**src/rtl/i2c_slave_regfile.sv**
```systemverilog
// I2C slave (7-bit address) fronting an 8-bit register file with auto-incrementing pointer.
// Latency: bus inputs seen SYNC_STAGES+FILT_LEN clks after the pad; host_rdata 1 clk after host_addr.
// No backpressure: never stretches SCL; the host port accepts every cycle, bus writes win index collisions.
module i2c_slave_regfile #(
    parameter logic [6:0] SLAVE_ADDR  = 7'h42,
    parameter int         NUM_REGS    = 16,
    parameter int         PTR_W       = 4,
    parameter int         SYNC_STAGES = 2,
    parameter int         FILT_LEN    = 3
) (
    input  logic             clk,
    input  logic             reset,
    input  logic             scl_in,
    input  logic             sda_in,
    output logic             sda_oe,
    input  logic             host_we,
    input  logic [PTR_W-1:0] host_addr,
    input  logic [7:0]       host_wdata,
    output logic [7:0]       host_rdata,
    output logic             wr_strobe,
    output logic [PTR_W-1:0] wr_addr,
    output logic [7:0]       wr_data,
    output logic             busy
);

    localparam int FCW = $clog2(FILT_LEN) + 1;

    typedef enum logic [3:0] {
        IDLE, ADDR, ADDR_ACK, PTR, PTR_ACK, WRITE, WRITE_ACK, READ, READ_ACK, WAIT_STOP
    } state_t;

    logic [SYNC_STAGES-1:0] scl_sync, sda_sync;
    logic [FCW-1:0]         scl_cnt, sda_cnt;
    logic                   scl_f, sda_f, scl_d, sda_d;
    logic                   scl_s, sda_s;
    logic                   scl_rise, scl_fall, start_det, stop_det;

    state_t           state, state_nx;
    logic [3:0]       bit_cnt, bit_cnt_nx;
    logic [7:0]       shreg, shreg_nx;
    logic [PTR_W-1:0] pointer, pointer_nx, ptr_inc;
    logic             rw, rw_nx;
    logic             rd_pend, rd_pend_nx;
    logic             sda_oe_nx, busy_nx, wr_strobe_nx;
    logic [PTR_W-1:0] wr_addr_nx;
    logic [7:0]       wr_data_nx;
    logic [7:0]       byte_in;
    logic             bus_we;

    logic [7:0] regs [NUM_REGS];

    assign scl_s = scl_sync[SYNC_STAGES-1];
    assign sda_s = sda_sync[SYNC_STAGES-1];

    // Metastability synchronisers on the raw pad inputs; idle bus is high.
    always_ff @(posedge clk) begin
        if (reset) begin
            scl_sync <= '1;
            sda_sync <= '1;
        end else begin
            scl_sync <= {scl_sync[SYNC_STAGES-2:0], scl_in};
            sda_sync <= {sda_sync[SYNC_STAGES-2:0], sda_in};
        end
    end

    // Glitch filter: a line only changes after FILT_LEN consecutive differing samples.
    always_ff @(posedge clk) begin
        if (reset) begin
            scl_cnt <= '0;
            sda_cnt <= '0;
            scl_f   <= 1'b1;
            sda_f   <= 1'b1;
            scl_d   <= 1'b1;
            sda_d   <= 1'b1;
        end else begin
            scl_d <= scl_f;
            sda_d <= sda_f;
            if (scl_s != scl_f) begin
                if (scl_cnt == FCW'(FILT_LEN - 1)) begin
                    scl_f   <= scl_s;
                    scl_cnt <= '0;
                end else begin
                    scl_cnt <= scl_cnt + FCW'(1);
                end
            end else begin
                scl_cnt <= '0;
            end
            if (sda_s != sda_f) begin
                if (sda_cnt == FCW'(FILT_LEN - 1)) begin
                    sda_f   <= sda_s;
                    sda_cnt <= '0;
                end else begin
                    sda_cnt <= sda_cnt + FCW'(1);
                end
            end else begin
                sda_cnt <= '0;
            end
        end
    end

    assign scl_rise  = scl_f & ~scl_d;
    assign scl_fall  = ~scl_f & scl_d;
    assign start_det = scl_f & scl_d & sda_d & ~sda_f;
    assign stop_det  = scl_f & scl_d & ~sda_d & sda_f;
    assign byte_in   = {shreg[6:0], sda_f};
    assign ptr_inc   = pointer + PTR_W'(1);

    // Protocol state register and all bus-side datapath registers.
    always_ff @(posedge clk) begin
        if (reset) begin
            state     <= IDLE;
            bit_cnt   <= '0;
            shreg     <= '0;
            pointer   <= '0;
            rw        <= 1'b0;
            rd_pend   <= 1'b0;
            sda_oe    <= 1'b0;
            busy      <= 1'b0;
            wr_strobe <= 1'b0;
            wr_addr   <= '0;
            wr_data   <= '0;
        end else begin
            state     <= state_nx;
            bit_cnt   <= bit_cnt_nx;
            shreg     <= shreg_nx;
            pointer   <= pointer_nx;
            rw        <= rw_nx;
            rd_pend   <= rd_pend_nx;
            sda_oe    <= sda_oe_nx;
            busy      <= busy_nx;
            wr_strobe <= wr_strobe_nx;
            wr_addr   <= wr_addr_nx;
            wr_data   <= wr_data_nx;
        end
    end

    // Next-state logic. In the ACK states bit_cnt flags whether the ACK slot has begun.
    // sda_oe is only ever updated on scl_fall so it never moves while SCL is high.
    always_comb begin
        state_nx     = state;
        bit_cnt_nx   = bit_cnt;
        shreg_nx     = shreg;
        pointer_nx   = pointer;
        rw_nx        = rw;
        rd_pend_nx   = rd_pend;
        sda_oe_nx    = sda_oe;
        busy_nx      = busy;
        wr_strobe_nx = 1'b0;
        wr_addr_nx   = wr_addr;
        wr_data_nx   = wr_data;
        bus_we       = 1'b0;

        case (state)
            IDLE: ;
            ADDR: begin
                if (scl_rise) begin
                    shreg_nx   = byte_in;
                    bit_cnt_nx = bit_cnt + 4'd1;
                    if (bit_cnt == 4'd7) begin
                        bit_cnt_nx = '0;
                        // address 0 (general call) never matches
                        if (byte_in[7:1] == SLAVE_ADDR && byte_in[7:1] != 7'd0) begin
                            state_nx = ADDR_ACK;
                            busy_nx  = 1'b1;
                            rw_nx    = byte_in[0];
                        end else begin
                            state_nx = WAIT_STOP;
                            busy_nx  = 1'b0;
                        end
                    end
                end
            end
            ADDR_ACK: begin
                if (scl_fall) begin
                    if (bit_cnt == 4'd0) begin
                        sda_oe_nx  = 1'b1;
                        bit_cnt_nx = 4'd1;
                    end else begin
                        bit_cnt_nx = '0;
                        rd_pend_nx = 1'b0;
                        if (rw) begin
                            state_nx  = READ;
                            shreg_nx  = regs[pointer];
                            sda_oe_nx = ~regs[pointer][7];
                        end else begin
                            state_nx  = PTR;
                            sda_oe_nx = 1'b0;
                        end
                    end
                end
            end
            PTR: begin
                if (scl_rise) begin
                    shreg_nx   = byte_in;
                    bit_cnt_nx = bit_cnt + 4'd1;
                    if (bit_cnt == 4'd7) begin
                        bit_cnt_nx = '0;
                        if ({1'b0, byte_in} < 9'(NUM_REGS)) begin
                            pointer_nx = byte_in[PTR_W-1:0];
                            state_nx   = PTR_ACK;
                        end else begin
                            state_nx = WAIT_STOP;
                        end
                    end
                end
            end
            PTR_ACK: begin
                if (scl_fall) begin
                    if (bit_cnt == 4'd0) begin
                        sda_oe_nx  = 1'b1;
                        bit_cnt_nx = 4'd1;
                    end else begin
                        sda_oe_nx  = 1'b0;
                        bit_cnt_nx = '0;
                        state_nx   = WRITE;
                    end
                end
            end
            WRITE: begin
                if (scl_rise) begin
                    shreg_nx   = byte_in;
                    bit_cnt_nx = bit_cnt + 4'd1;
                    if (bit_cnt == 4'd7) begin
                        bit_cnt_nx = '0;
                        state_nx   = WRITE_ACK;
                    end
                end
            end
            WRITE_ACK: begin
                if (scl_fall) begin
                    if (bit_cnt == 4'd0) begin
                        bus_we       = 1'b1;
                        wr_strobe_nx = 1'b1;
                        wr_addr_nx   = pointer;
                        wr_data_nx   = shreg;
                        pointer_nx   = ptr_inc;
                        sda_oe_nx    = 1'b1;
                        bit_cnt_nx   = 4'd1;
                    end else begin
                        sda_oe_nx  = 1'b0;
                        bit_cnt_nx = '0;
                        state_nx   = WRITE;
                    end
                end
            end
            READ: begin
                if (scl_fall) begin
                    if (rd_pend) begin
                        // next byte was loaded at the master ACK; present its MSB now
                        sda_oe_nx  = ~shreg[7];
                        rd_pend_nx = 1'b0;
                    end else if (bit_cnt == 4'd8) begin
                        state_nx   = READ_ACK;
                        sda_oe_nx  = 1'b0;
                        bit_cnt_nx = '0;
                    end else begin
                        shreg_nx  = {shreg[6:0], 1'b0};
                        sda_oe_nx = ~shreg[6];
                    end
                end else if (scl_rise) begin
                    bit_cnt_nx = bit_cnt + 4'd1;
                end
            end
            READ_ACK: begin
                if (scl_rise) begin
                    if (!sda_f) begin
                        pointer_nx = ptr_inc;
                        shreg_nx   = regs[ptr_inc];
                        state_nx   = READ;
                        bit_cnt_nx = '0;
                        rd_pend_nx = 1'b1;
                    end else begin
                        state_nx = WAIT_STOP;
                    end
                end
            end
            WAIT_STOP: sda_oe_nx = 1'b0;
            default:   state_nx  = IDLE;
        endcase

        // START/STOP override whatever transfer is in flight; the pointer survives.
        if (start_det) begin
            state_nx   = ADDR;
            bit_cnt_nx = '0;
            sda_oe_nx  = 1'b0;
            rd_pend_nx = 1'b0;
        end else if (stop_det) begin
            state_nx   = IDLE;
            bit_cnt_nx = '0;
            sda_oe_nx  = 1'b0;
            busy_nx    = 1'b0;
            rd_pend_nx = 1'b0;
        end
    end

    // Register file: bus commits take priority over a host write to the same index.
    always_ff @(posedge clk) begin
        if (reset) begin
            for (int i = 0; i < NUM_REGS; i++) regs[i] <= '0;
            host_rdata <= '0;
        end else begin
            if (host_we && !(bus_we && host_addr == pointer))
                regs[host_addr] <= host_wdata;
            if (bus_we)
                regs[pointer] <= shreg;
            host_rdata <= regs[host_addr];
        end
    end

endmodule
```
**config.mk**
```make
export PLATFORM = ihp-sg13g2
export DESIGN_NAME = i2c_slave_regfile
export DESIGN_NICKNAME = d
export VERILOG_FILES = /design/src/rtl/i2c_slave_regfile.sv
export SDC_FILE = /design/constraint.sdc
export NUM_CORES = 1
export LEC_CHECK = 0
export ABC_AREA = 0
export ABC_CLOCK_PERIOD_IN_PS = 2000
export BUFFER_PORTS_ARGS = -buffer_cell sg13g2_buf_2
export CORE_ASPECT_RATIO = 1.5
export CORE_MARGIN = 25
export CORE_UTILIZATION = 45
export CTS_CLUSTER_DIAMETER = 60
export DETAILED_ROUTE_END_ITERATION = 12
export SLEW_MARGIN = 0
export SYNTH_ARGS = -nofsm -noshare
export SYNTH_HDL_FRONTEND = slang
export SYNTH_SLANG_ARGS = --single-unit
```
**constraint.sdc**
```tcl
create_clock -name clk -period 2 [get_ports clk]
set_clock_uncertainty 0.05 [all_clocks]
set_input_delay 0.2 -clock clk [delete_from_list [all_inputs] [get_ports clk]]
set_output_delay 0.2 -clock clk [all_outputs]
set_load 0.1 [all_outputs]
```
==> results of run 1 <==
-- area by class of cell --
class	count	area, um^2
Inverter	113	615.1
Multi-Input combinational cell	917	11770
Tie cell	191	1386
Fill cell	2915	24810
Timing Repair Buffer	220	1811
Clock inverter	1	5.443
Clock buffer	49	1504
Sequential cell	191	9357
-- how the worst max path moves through the flow --
stage | end | slack (ps) | cells past startpoint
2_1_floorplan | shreg[1]$_SDFFE_PP0P_ | 420 | 8
3_3_place_gp | shreg[6]$_SDFFE_PP0P_ | 140 | 6
3_5_place_dp | shreg[6]$_SDFFE_PP0P_ | 170 | 6
4_1_cts | shreg[5]$_SDFFE_PP0P_ | 140 | 8
5_1_grt | shreg[6]$_SDFFE_PP0P_ | 20 | 6
6_report | shreg[6]$_SDFFE_PP0P_ | 120 | 6
-- cell families after synthesis --
logic type | count (synthesis) | share of synthesized area [%]
buf+inv | 274 | 9.700
mux | 120 | 16.89
xor+xnor | 12 | 0.7443
simple gates | 364 | 14.15
flops | 191 | 39.98
compound gates | 421 | 18.50
other cells | 1 | 0.03101
-- state kept, by name, summed over array words and instances (netlist names), 2 cells and up, named ones only --
| signal | count |
|---|---|
| pointer | 4 |
| shreg | 8 |
| bit_cnt | 4 |
| wr_addr | 4 |
| state | 4 |
| regs | 128 |
| host_rdata | 8 |
| wr_data | 8 |
| sda_sync | 2 |
| sda_cnt | 3 |
| scl_cnt | 3 |
| scl_sync | 2 |
-- through the flow --
step           instances  hold slack [ps]  setup slack [ps]  utilization (%)
2_1_floorplan       1573            216.5             421.4                -
3_3_place_gp        1630            232.3             144.2            48.59
3_5_place_dp        1630            232.3             166.6            48.59
4_1_cts             1682            7.708             144.6            51.60
5_1_grt             1682           0.4581             17.57            51.60
6_report            1682            44.63             117.5            51.60
-- power groups by stage --
| stage | clock network (uW) | registers, uW | logic, uW |
|---|---|---|---|
| global placement | 0 | 5330 | 873 |
| CTS | 3640 | 5280 | 886 |
| global route | 3820 | 5280 | 968 |
| detailed placement | 0 | 5330 | 879 |
| floorplan | 0 | 5300 | 669 |
| finish | 3620 | 5280 | 908 |
-- timing repair --
action / in CTS / in global routing
hold endpoints to repair: 2 / 0
hold buffers: 2 / 0
resized for setup: 0 / 0
-- critical path, delay by kind of cell, from the launching register on --
family	cells	cell delay, ps
compound gates	1	440
buf+inv	1	130
flops	1	270
simple gates	4	860
-- per-layer routing --
layer,up-vias,part of all wire (%)
Metal1,5601,-
Metal2,5666,50
Metal3,770,39
Metal4,18,12
Metal5,-,0.082
-- cells in the final DEF (no fill, tap or decap), drive strengths merged --
master / count
buf: 267
dfrbpq: 191
tiehi: 191
o21ai: 189
a22oi: 117
inv: 114
nand2: 109
mux4: 89
a21oi: 52
a21o: 45
and2: 44
nand2b: 42
nor2: 41
mux2: 31
nor3: 31
nor2b: 23
or2: 19
a221oi: 18
nand3: 16
xor2: 11
nand4: 11
nor4: 9
or4: 6
and3: 5
nand3b: 4
or3: 3
dlygate4sd3: 2
xnor2: 1
and4: 1
==> run summary, run 1 <==
status: finished, violations left
failing checks: max-fanout violations
Reg power frac: 53.8%
FF+latch count, synth: 191
Fmax: 0.5312 GHz
vias in the first global route: 11230
CP required: 2220 ps
Max Cap Viol: 0
critical path type: reg -> reg
IO buf count: 39
die width: 236.2 um
via/cell ratio: 7.167
Min Clock Period, post-route: 1883 ps
die height: 329.3 um
diode count: 0
total grt overflow: 0
initial antenna violation count: 0
Total Wirelength: 59.90 mm
Num CTS Buffers: 49
Post-route DRC: 0
P_sw: 1821 uW
Synth cell types: 38
Hold Path Depth: 3
WHS Endpoint: sda_d$_SDFF_PP1_
Worst IR Drop VDD: 4.435 mV
I/O pins: 40
Final Slew Violations: 0
drt wl/cell: 35.61 um
worst-path maximum fanout: 7
DRT Metal2 WL: 29.76 mm
final total power: 9812 uW
first-pass GRT wire length: 86.64 mm
Post-CTS Setup Repair Bufs: 0
Worst-path clk slew: 30 ps
CTS max path bufs: 3
Metal3 Wirelength: 23.16 mm
share of the synthesized area in the top cell type: 39.98%
Clock Root Buffer: buf_8
CP max stage delay: 440 ps
global routing's busiest layer: Metal2
slowest CP cell: a221oi_1
worst hold start: reset
share of cells above drive strength 1: 8.680%
gr usage total: 10.13%
Top FF cell, synth: dfrbpq_1
CTS tree: done
Metal4 Routed Length: 6.930 mm
top post-synthesis cells by area: dfrbpq_1 40%, mux4_1 14%, o21ai_1 7.3%
Clock H-tree levels: 5
clock latency on the worst-skew pair: 390 ps
final hold vios: 0
Int Power: 7989 uW
worst r2r path cells: 6
Worst setup startpoint: state[3]$_SDFFE_PP0P_
synth cell count leaders: 191 x dfrbpq_1, 189 x o21ai_1, 117 x a22oi_1
final setup fails: 0
routed via count: 12060
synth warn: 1
clock power share: 36.9%
switch share: 18.56%
nets: 1700
Worst R2R Start: state[3]$_SDFFE_PP0P_
Initial DRT Pass Iterations: 5
crit start category: flop
largest net degree at the start of global routing: 17
# Taps: 0
reg2reg setup slack: 120 ps
RR Endpoint: shreg[6]$_SDFFE_PP0P_
CTS Sinks: 191
Area after DPL: 24910 um^2
CP Cell Sequence: buf_1 -> nor2b_2 -> nand3b_1 -> a221oi_1 -> nand4_1 -> nor2b_1
Metal4 GRT Util: 1.495%
Die ar.: 77790 um^2
worst slew pin tran: 455.7 ps
DP HPWL: 48.13 mm
Synth Area per Inst: 16.92 um^2
Core Area: 51260 um^2
top-count cell post-synth: dfrbpq_1
Metal3 GRT Util: 13.77%
area grow syn2layout: 13.01%
RSZ-0062 raised after global routing: false
pwr dens: 371.0 nW/um^2
Gate Count Post-Synth: 1383
TNS Setup: 0 ps
GPL Wtd Cong: 0.5692
Design Area, Final: 26450 um^2
slew margin rel.: 81.83%
Combinational Power Share: 9.3%
Netlist Area Pre-Place: 23410 um^2
HP Class: in -> reg
starting density of the core: 45.66%
antenna-violating nets left: 0
1st-iter DRT viols: 1269
Leak: 1.667 uW
Metal2 Use GR: 26.74%
post-synthesis sequential area ratio: 39.98%
FP Rows: 73
Synth area leader: dfrbpq_1
Crit. End Element: flop
arrival time worst endpoint: 2100 ps
Final period util: 94.13%
max-fanout violation count: 1
No activity file was read; power rests on OpenSTA's default activity.
==> inputs of run 2 (changes only) <==
Settings changed: ABC_AREA 0 to 1.
==> run 2 against run 1 <==
  * The run still ends with max-fanout violations unresolved
  * Hold slack better by 18 ps
  * Combinational power grew to 3.2 times the previous value
  * Register-to-register slack better by 20 ps
  * Routed wire length is 31% higher
  * Area after synthesis is 18% higher
  * First-iteration DRC count is 23% higher
  * Fmax is 1.2% higher
  * Sequential share of layout area is 5.1 points lower
  * Largest power group unchanged
==> run summary, run 2 <==
status: finished, violations left
failing checks: max-fanout violations
IO buf count: 39
Worst R2R Start: bit_cnt[0]$_SDFFE_PP0P_
most frequent cells in the layout: 420 x nand2_1, 372 x nor2_1, 252 x nand3_1, 229 x buf_1
reg2reg setup slack: 140 ps
Clock Root Buffer: buf_16
starting density of the core: 45.37%
die height: 354.0 um
CP delay by family, top: simple AND/OR/NAND/NOR gates
arrival time worst endpoint: 1990 ps
Synth area leader: dfrbpq_1
Worst-path clk slew: 20 ps
share of the synthesized area in the top cell type: 33.76%
Worst IR Drop VDD: 19.19 mV
synth cell count leaders: 420 x nand2_1, 372 x nor2_1, 252 x nand3_1
clock latency on the worst-skew pair: 310 ps
DP Worst Slack: 7.357 ps
max-fanout violation count: 1
worst-path maximum fanout: 8
Metal4 Routed Length: 11.16 mm
Crit. End Element: flop
Initial DRT Pass Iterations: 5
CP Buf/Inv Count: 4
Metal3 Wirelength: 30.85 mm
drt wl/cell: 31.47 um
Clock H-tree levels: 5
critical path type: reg -> reg
RR Endpoint: regs[3][0]$_DFFE_PP_
slowest CP cell: dfrbpq_1
nets: 2513
Leak: 2.008 uW
Top FF cell, synth: dfrbpq_1
RSZ-0062 raised after global routing: false
1st-iter DRT viols: 1555
Total Wirelength: 78.52 mm
Core Area: 61110 um^2
Netlist Area Pre-Place: 27720 um^2
worst hold start: host_wdata[5]
DRT Metal2 WL: 36.18 mm
FF+latch count, synth: 191
Final WS setup: 140.0 ps
CTS tree: done
die width: 252.7 um
top-count cell post-synth: nand2_1
Final Slew Violations: 0
Synth cell types: 27
total grt overflow: 0
Fmax: 0.5376 GHz
Hold Path Depth: 3
Die ar.: 89440 um^2
via/cell ratio: 6.472
worst r2r path cells: 13
CP required: 2130 ps
top post-synthesis cells by area: dfrbpq_1 34%, nand2_1 11%, nor2_1 9.7%
first-pass GRT wire length: 113.6 mm
diode count: 0
max FFs per register: 128
final hold vios: 0
CP Cell Sequence: nor2_2 -> nand3_1 -> buf_1 -> nor2_2 -> nand2_2 -> nor2_2 -> buf_1 -> nand3_1 -> buf_2 -> buf_1 -> nor3_1 -> nor2_1 -> nand2_1
area grow syn2layout: 11.52%
initial antenna violation count: 0
FP Rows: 80
Min Clock Period, post-route: 1860 ps
CTS max path bufs: 3
Gate Count Post-Synth: 2149
final setup fails: 0
share of cells above drive strength 1: 13.19%
Biggest register: regs
Num CTS Buffers: 49
GPL Wtd Cong: 0.5902
Max Cap Viol: 0
CP Depth: 13
DP HPWL: 62.97 mm
Final period util: 93.00%
commonest non-fill, non-tap cell in the layout: nand2_1
vias in the first global route: 14720
CTS Sinks: 191
largest net degree at the start of global routing: 17
antenna-violating nets left: 0
TNS Setup: 0 ps
CP max stage delay: 200 ps
worst slew pin tran: 735.4 ps
gr usage total: 11.27%
Filler cells: 3747
HP Class: in -> reg
Post-route DRC: 0
routed via count: 16150
pwr dens: 431.9 nW/um^2
Synth Area per Inst: 12.90 um^2
I/O pins: 40
crit start category: flop
Worst setup startpoint: bit_cnt[0]$_SDFFE_PP0P_
# Taps: 0
WHS Endpoint: regs[7][5]$_DFFE_PP_
post-synthesis sequential area ratio: 33.76%
slew margin rel.: 70.67%
synth warn: 1
## run 2: changes by cell type after synthesis, moves of 32 or more
cell     delta
buf_1      -32
nor3_2    +101
buf_2      +41
mux4_1     -89
nand2_1   +311
a21oi_1    +44
nor2_1    +331
and2_1     -43
a21o_1     -41
nand3_1   +236
nand2_2    +42
o21ai_1   -145
## run 2: kinds of logic (layout without fill, tap and decap cells)
kind of cell / Yosys count / after routing / share of synthesized area (%)
compound gates: 222 / 222 / 7.830
xor+xnor: 7 / 7 / 0.3666
buf+inv: 315 / 471 / 13.08
flops: 191 / 191 / 33.76
other cells: 1 / 191 / 0.02618
simple gates: 1413 / 1413 / 44.94
## run 2: per-stage QoR
| step | cell area, um^2 | hold slack [ps] | util [%] | power (uW) | cells |
|---|---|---|---|---|---|
| after CTS | 30850 | 31.32 | 50.49 | 13300 | 2487 |
| final | 30920 | 62.62 | 50.59 | 13350 | 2495 |
| after detailed placement | 28590 | 216.9 | 46.79 | 8313 | 2435 |
| after global routing | 30920 | 18.88 | 50.59 | 13780 | 2495 |
| after global placement | 28590 | 214.9 | 46.79 | 8275 | 2435 |
| after floorplan | 29100 | 202.6 | - | 7427 | 2339 |
## run 2: layer usage
metal | GRT usage [%] | up-vias | part of all wire [%]
Metal5 | 0.06483 | - | 0.43
Metal4 | 2.598 | 47 | 14
Metal3 | 15.84 | 1147 | 39
Metal2 | 28.11 | 7280 | 46
Metal1 | - | 7673 | -
## run 2: what timing repair did
action	in CTS	in global routing
endpoints found under the setup margin	0	46
setup buffers	0	8
hold endpoints to repair	2	0
hold buffers	2	0
resized for setup	0	3
## run 2: worst max-delay path by stage
stage,endpoint,slack (ps)
finish,regs[3][0]$_DFFE_PP_,140
global route,regs[3][0]$_DFFE_PP_,8
CTS,regs[6][3]$_DFFE_PP_,10
detailed placement,regs[1][2]$_DFFE_PP_,7
global placement,regs[1][6]$_DFFE_PP_,50
floorplan,regs[15][6]$_DFFE_PP_,620
## run 2: tightest hold or removal path, cell delays in order
cell     delay, ps
buf_2           60
a21oi_1         60
nand2_1         30
## run 2: power by group
part	internal, uW	switching, uW	total, uW
sequential	5350	95.4	5450
combinational	795	2120	2910
clock	3550	1440	4990
## run 2: area by class of cell
cell class	instances	area, um^2	share of cell area [%]
multi-input combinational	1642	14730	47.66
sequential	191	9357	30.27
timing repair buffer	317	2618	8.469
clock buffer	49	2223	7.189
tie	191	1386	4.484
inverter	104	593.3	1.919
clock inverter	1	5.443	0.01761
